**config.mk**
```make
export PLATFORM = asap7
export DESIGN_NAME = ex_muldiv_unit
export DESIGN_NICKNAME = d
export VERILOG_FILES = /design/src/rtl/ex_muldiv_unit.sv
export SDC_FILE = /design/constraint.sdc
export NUM_CORES = 2
export LEC_CHECK = 0
export CAP_MARGIN = 20
export CORE_MARGIN = 1
export CORE_UTILIZATION = 30
export CORNER = WC
export CTS_CLUSTER_DIAMETER = 5
export DETAILED_ROUTE_END_ITERATION = 8
export DONT_BUFFER_PORTS = 1
export REMOVE_ABC_BUFFERS = 1
export SETUP_SLACK_MARGIN = 5.0
export SLEW_MARGIN = 25
export SYNTH_ARGS = -nofsm -noshare
export SYNTH_HDL_FRONTEND = slang
export SYNTH_SLANG_ARGS = --single-unit
```
**constraint.sdc**
```tcl
# times in ps, capacitances in fF
create_clock -name CLK -period 2710 [get_ports CLK]
set_clock_uncertainty 20 [all_clocks]
set_input_delay 406.5 -clock CLK [delete_from_list [all_inputs] [get_ports CLK]]
set_output_delay 406.5 -clock CLK [all_outputs]
set_load 2 [all_outputs]
```
**src/rtl/ex_muldiv_unit.sv**
```systemverilog
// RV32M execute-stage multiply/divide unit: single-cycle multiply, 32-iteration
// restoring divider, and single-cycle divide-by-zero / signed-overflow results.
module ex_muldiv_unit (
  input  logic        CLK,
  input  logic        RESET,
  input  logic        IN_START,
  input  logic [2:0]  IN_OP,
  input  logic [31:0] IN_DATA1,
  input  logic [31:0] IN_DATA2,
  input  logic        IN_FLUSH,
  output logic [31:0] OUT_RESULT,
  output logic        OUT_BUSY,
  output logic        OUT_DONE,
  output logic [1:0]  dbg_state
);

  // Handshake: a request is taken on any edge where IN_START=1, IN_FLUSH=0 and
  // the unit is in IDLE or DONE; OUT_DONE then pulses once with OUT_RESULT.
  localparam logic [1:0] S_IDLE = 2'd0;
  localparam logic [1:0] S_MUL  = 2'd1;
  localparam logic [1:0] S_DIV  = 2'd2;
  localparam logic [1:0] S_DONE = 2'd3;

  logic [1:0]  state_q;
  logic [2:0]  op_q;
  logic [31:0] a_q;
  logic [31:0] b_q;
  logic [31:0] rem_q;
  logic [4:0]  cnt_q;
  logic        fix_q;
  logic        sign1_q;
  logic        sign2_q;

  logic        accept;
  logic        in_signed;
  logic        in_special;
  logic        neg1;
  logic        neg2;
  logic [31:0] mag1;
  logic [31:0] mag2;

  always_comb begin
    accept     = ((state_q == S_IDLE) || (state_q == S_DONE)) && IN_START && !IN_FLUSH;
    in_signed  = ~IN_OP[0];
    in_special = IN_OP[2] && ((IN_DATA2 == 32'd0) ||
                 (in_signed && (IN_DATA1 == 32'h8000_0000) && (IN_DATA2 == 32'hFFFF_FFFF)));
    // Special cases keep raw operands; only real divides are converted to magnitudes.
    neg1 = IN_OP[2] && !in_special && in_signed && IN_DATA1[31];
    neg2 = IN_OP[2] && !in_special && in_signed && IN_DATA2[31];
    mag1 = neg1 ? (32'd0 - IN_DATA1) : IN_DATA1;
    mag2 = neg2 ? (32'd0 - IN_DATA2) : IN_DATA2;
  end

  logic        a_sx;
  logic        b_sx;
  logic [63:0] prod;
  logic [31:0] mul_res;

  always_comb begin
    a_sx = ((op_q[1:0] == 2'b01) || (op_q[1:0] == 2'b10)) && a_q[31];
    b_sx = (op_q[1:0] == 2'b01) && b_q[31];
    prod = {{32{a_sx}}, a_q} * {{32{b_sx}}, b_q};
    if (op_q[2]) begin
      if (b_q == 32'd0) mul_res = op_q[1] ? a_q : 32'hFFFF_FFFF;
      else              mul_res = op_q[1] ? 32'd0 : 32'h8000_0000;
    end else if (op_q[1:0] == 2'b00) begin
      mul_res = prod[31:0];
    end else begin
      mul_res = prod[63:32];
    end
  end

  // a_q doubles as the dividend shifter and the quotient accumulator.
  logic [32:0] r_shift;
  logic [32:0] diff;
  logic        q_bit;
  logic [31:0] rem_next;
  logic [31:0] q_fix;
  logic [31:0] r_fix;
  logic [31:0] div_res;

  always_comb begin
    r_shift  = {rem_q, a_q[31]};
    diff     = r_shift - {1'b0, b_q};
    q_bit    = ~diff[32];
    rem_next = q_bit ? diff[31:0] : r_shift[31:0];
    q_fix    = (sign1_q ^ sign2_q) ? (32'd0 - a_q) : a_q;
    r_fix    = sign1_q ? (32'd0 - rem_q) : rem_q;
    div_res  = op_q[1] ? r_fix : q_fix;
  end

  always_ff @(posedge CLK or posedge RESET) begin
    if (RESET) begin
      state_q    <= S_IDLE;
      op_q       <= 3'd0;
      a_q        <= 32'd0;
      b_q        <= 32'd0;
      rem_q      <= 32'd0;
      cnt_q      <= 5'd0;
      fix_q      <= 1'b0;
      sign1_q    <= 1'b0;
      sign2_q    <= 1'b0;
      OUT_RESULT <= 32'd0;
      OUT_BUSY   <= 1'b0;
      OUT_DONE   <= 1'b0;
    end else begin
      case (state_q)
        S_IDLE, S_DONE: begin
          OUT_DONE <= 1'b0;
          if (accept) begin
            op_q     <= IN_OP;
            a_q      <= mag1;
            b_q      <= mag2;
            sign1_q  <= neg1;
            sign2_q  <= neg2;
            rem_q    <= 32'd0;
            cnt_q    <= 5'd0;
            fix_q    <= 1'b0;
            OUT_BUSY <= 1'b1;
            state_q  <= (IN_OP[2] && !in_special) ? S_DIV : S_MUL;
          end else begin
            state_q <= S_IDLE;
          end
        end
        S_MUL: begin
          OUT_BUSY <= 1'b0;
          if (IN_FLUSH) begin
            state_q <= S_IDLE;
          end else begin
            OUT_RESULT <= mul_res;
            OUT_DONE   <= 1'b1;
            state_q    <= S_DONE;
          end
        end
        S_DIV: begin
          if (IN_FLUSH) begin
            OUT_BUSY <= 1'b0;
            state_q  <= S_IDLE;
          end else if (!fix_q) begin
            a_q   <= {a_q[30:0], q_bit};
            rem_q <= rem_next;
            cnt_q <= cnt_q + 5'd1;
            if (cnt_q == 5'd31) fix_q <= 1'b1;
          end else begin
            OUT_RESULT <= div_res;
            OUT_DONE   <= 1'b1;
            OUT_BUSY   <= 1'b0;
            state_q    <= S_DONE;
          end
        end
        default: state_q <= S_IDLE;
      endcase
    end
  end

  assign dbg_state = state_q;

endmodule

```
; After elaboration in Yosys (flattened, before gate mapping)
; Index checks and enable logic that the tools add are counted.
[op_classes]
muxes = 46
add_sub_neg = 6
n_bitwise = 3
n_mul = 1
eq_ne = 14
reduce_logical = 29
[op_table]
columns = operator, n
row1 = 2-to-1 mux 32 bit, 20
row2 = one-hot mux 32 bit (2 select lines), 3
row3 = subtractor 1 x 32 -> 32 bit (first input constant), 4
row4 = == test 32 bit (second input constant), 2
row5 = logical NOT 32 bit, 2
row6 = multiplier 33 x 33 -> 64 bit, 1
row7 = subtractor 33 x 32 -> 33 bit, 1
row8 = 2-to-1 mux 5 bit, 3
row9 = logical AND 1 bit, 11
row10 = 2-to-1 mux 1 bit, 10
row11 = 2-to-1 mux 2 bit, 5
row12 = != test 2 bit (second input constant), 5
row13 = one-hot mux 5 bit (2 select lines), 1
row14 = AND reduction 4 bit, 2
row15 = == test 2 bit (second input constant), 3
row16 = one-hot mux 1 bit (3 select lines), 2
row17 = one-hot mux 2 bit (3 select lines), 1
row18 = AND reduction 3 bit, 2
row19 = adder 5 x 1 -> 5 bit (second input constant), 1
row20 = == test 5 bit (second input constant), 1
row21 = == test 2 x 1 -> 1 bit (second input constant), 2
row22 = logical NOT 2 bit, 2
row23 = AND reduction 2 bit, 2
row24 = nonzero test 2 bit, 2
row25 = 7 further kinds, 11
[totals]
wordCells = 111
inputBits = 71
regBits = 143
out_inout_bits = 36

; Depth between registers and ports, before layout
[logic_depth]
depth_word = 12
depth_mapped = 44
ltp_nobuf = 35

; Worst setup path before layout
; No wires, ideal clock.
[synth_timing]
path_type = reg-to-reg
start = reg a_q[1]
end = reg OUT_RESULT[24]
slack_ps = 645.3
setup_time_ps = 38.0
arrival_time_ps = 2006.7
stages_incl_launch_ff = 44
path_buffers = 8
synth_period_minus_slack_ps = 2064.7
required_ps = 2652.0
cell_sequence = DFFASRHQNx1 > BUFx2 > BUFx2 > BUFx2 > BUFx2 > BUFx2 > BUFx2 > NOR2x1 > FAx1 > INVx1 > FAx1 > INVx1 > FAx1 > OR3x1 > AO21x1 > OA21x2 > OA21x2 > XNOR2x2 > [8 not listed] > FAx1 > FAx1 > INVx1 > MAJx2 > MAJx2 > OA21x2 > OA31x2 > OA31x2 > OA211x2 > OAI21x1 > AO21x1 > AOI211x1 > OAI21x1 > XNOR2x2 > AO21x1 > AO221x1 > OA211x2 > AOI21x1
[synth_between]
elab_chain_len = 6
elab_cells_between_ends = 10
classes_between = add/sub: 1 / mul: 1 / mux: 8
[synth_lines]
columns = element, line_no
row1 = start: declaration, 26  ; logic [31:0] a_q;
row2 = start signal: assignment, 112  ; a_q <= mag1;
row3 = start signal: assignment, 140  ; a_q <= {a_q[30:0], q_bit};
row4 = "parallel branches: the longest is 5 deep, another holds multiplier 33 x 33 -> 64 bit", --
row5 = one-hot mux 32 bit (2 select lines) *, 107  ; case (state_q)
row6 = end signal: assignment, 130  ; OUT_RESULT <= mul_res;
row7 = end signal: assignment, 145  ; OUT_RESULT <= div_res;
row8 = end: declaration, 11  ; output logic [31:0] OUT_RESULT,
; Mark *: on every way between the ends. The select of a mux whose other input is x is not followed.
; A chain may end at the register's enable or synchronous reset.

; Worst setup path after layout
[layout_timing]
start = reg a_q[6]
end = reg OUT_RESULT[24]
; The elaborated chain is that of the path after synthesis.

==> impl_metrics.ini <==
[run_status]
status = finished clean

[clock_tree]
post_cts_resize_count = 0
tritoncts = done
cts_setup_buffers = 0
hold_buffers = 0
root_buffer = BUFx16f
clk_pin_slew_ps = 21
h-tree-depth = 4
max-clock-path-buffers = 2
clkSinkCount = 143
clk_latency_ps = 108
cts_buffers = 17

[placement]
place_congestion = 0.642
numPortBuffers = 0
dp_cells = 7165
dp_hpwl_um = 17200

[drt]
first_iter_violations = 1484
wl_per_cell_um = 2.98
antenna_left = 0
drc = 0
viasPerCell = 7.57
dr.pass1.iters = 5
routed-via-count = 54600
routed_wl_um = 21500

[logic_synthesis]
synth_cell_types = 39
yosys_warnings = 1
syn_inst = 6881
ys_top_cells_by_area = FAx1 29%, NOR2x1 13%, INVx1 12%
syn-mean-instance-area_sq_um = 0.107
yosys-top-cells-count = 1,963 x INVx1, 1,067 x NOR2x1, 1,030 x FAx1, 476 x BUFx2, 323 x XNOR2x2
yosysMostFrequentCell = INVx1
synthArstFlopShare_pct = 100
ys_seq_area_share_pct = 7.38
ys_seq_elements = 143
yosysTopAreaCell = FAx1
synthesis.area_sq_um = 735
synthFlopType = DFFASRHQNx1
synth_top_area_share_pct = 28.6

[global_route]
grt_max_degree = 68
grt-ovfl-total = 0
grt_first_pass_wirelength_um = 31400
grt_use_total_pct = 9.72
grt_pass1_vias = 51300

[final_layout]
syn_to_final_growth_pct = 1.92
drive_gt1_share_pct = 19.8
n_antenna_cell = 0
final_cells = 7212
nets = 7844
finalCoreUtilization_pct = 30.8

[timing]
slew_headroom_pct = 25.8
setup_tns_ps = 0
final_hold_viol_count = 0
period_minus_slack_ps = 2111
period_share_pct = 77.9
finalSetupViolCount = 0
maxClockFrequency_mhz = 474
slew_violations = 0
rsz0062_at_grt = false
worst_slew_pin_slew_ps = 237

[floorplanning]
initial_core_util_pct = 30.3
die_w_um = 51.5
fp.dieH_um = 51.5
rows = 182
dieArea_sq_um = 2650
core_area_sq_um = 2430
ios = 107

[critical_path]
worstSetupPathType = reg -> reg
end_kind = register
cpPeakStageDelay_ps = 169
startpoint_type = register
rrSetupSlack_ps = 599
critPathCapture = OUT_RESULT[24]$_DFFE_PP0P_
cp.arrival_ps = 2150
rr_worst_depth = 38
crit_path_frequent_cell = FAx1
reg2reg_from = a_q[6]$_DFFE_PP0P_
critPathRequiredTime_ps = 2749
path_max_fanout = 17
rr_endpoint = OUT_RESULT[24]$_DFFE_PP0P_
cp-startpoint = a_q[6]$_DFFE_PP0P_
worst_path_max_delay_cell = DFFASRHQNx1

[worst_hold_path]
hold_path.class = reg -> reg

[flow_run]
maxCapViolCount = 0
-- worst min path at each step --
stage,endpoint,start,cells past startpoint,slack [ps]
after global routing,OUT_RESULT[31]$_DFFE_PP0P_,OUT_RESULT[31]$_DFFE_PP0P_,1,69
after global placement,cnt_q[3]$_DFFE_PP0P_,cnt_q[3]$_DFFE_PP0P_,1,65
after floorplan,OUT_RESULT[28]$_DFFE_PP0P_,OUT_RESULT[28]$_DFFE_PP0P_,1,60
after detailed placement,OUT_RESULT[31]$_DFFE_PP0P_,OUT_RESULT[31]$_DFFE_PP0P_,1,64
final,OUT_RESULT[7]$_DFFE_PP0P_,OUT_RESULT[7]$_DFFE_PP0P_,1,66
after CTS,OUT_RESULT[31]$_DFFE_PP0P_,OUT_RESULT[31]$_DFFE_PP0P_,1,66
-- cells in the final DEF, fill, tap and decap left out, types with 9 or more instances in the layout --
master	instances
INVx1	1959
NOR2x1	1067
FAx1	1030
XNOR2x2	323
AO21x1	218
XOR2x2	179
NAND2x1	165
OA21x2	164
OR2x2	162
AND3x1	157
OR3x1	156
DFFASRHQNx1	143
TIEHIx1	143
AND2x2	109
MAJx2	102
OAI21x1	90
BUFx2	76
AND4x1	51
OA211x2	47
AO32x1	47
BUFx5	45
AOI211x1	38
AO221x1	37
BUFx3	36
AOI21x1	30
OR4x1	19
AOI221x1	19
AO33x2	17
BUFx24	16
AND5x1	10
OR5x1	9
-- worst max-delay path: cells and delay by family, from the launching register on --
kind / cells / cell delay [ps]
flops: 1 / 169
compound gates: 18 / 801
buf+inv: 7 / 331
fa+ha+maj: 7 / 439
xor+xnor: 3 / 155
simple gates: 3 / 139
-- layout make-up --
| class | count | area, sq um |
|---|---|---|
| multi-input combinational | 4296 | 560 |
| tie | 143 | 6.25 |
| timing repair buffer | 179 | 18.9 |
| fill | 11200 | 1680 |
| sequential | 143 | 54.2 |
| inverter | 1963 | 85.9 |
| tap | 456 | 13.3 |
| clock buffer | 20 | 7.87 |
| clock inverter | 12 | 2.64 |
-- cells by family after synthesis --
logic type,Yosys count,synth area share (%)
compound gates,751,11.7
xor+xnor,502,11.0
fa+ha+maj,1132,30.4
buf+inv,2441,16.4
flops,143,7.38
other cells,1,0.00595
simple gates,1911,23.0
-- per-layer routing --
metal  global-route usage, %  wire (um)
M2                      21.2       6600
M3                      20.7      11000
M4                      3.14       3160
M5                      2.14        777
M6                         0         13
M7                         0          0
-- metrics by stage --
stage | cell area, sq um | hold slack, ps | worst slack (ps)
floorplan | 706 | 60.2 | 378
global placement | 733 | 64.8 | 596
detailed placement | 735 | 64.0 | 608
CTS | 746 | 66.0 | 597
global route | 749 | 68.6 | 555
finish | 749 | 66.1 | 599
-- sequential cells by signal, summed over array words and instances, names as in the netlist --
register	cells
OUT_RESULT	32
a_q	32
b_q	32
rem_q	32
cnt_q	5
op_q	3
dbg_state	2
OUT_BUSY	1
OUT_DONE	1
fix_q	1
sign1_q	1
sign2_q	1
Power is left out: the tool's default activity adds up to more than one toggle a clock period on the data nets, which glitch-free logic cannot reach.
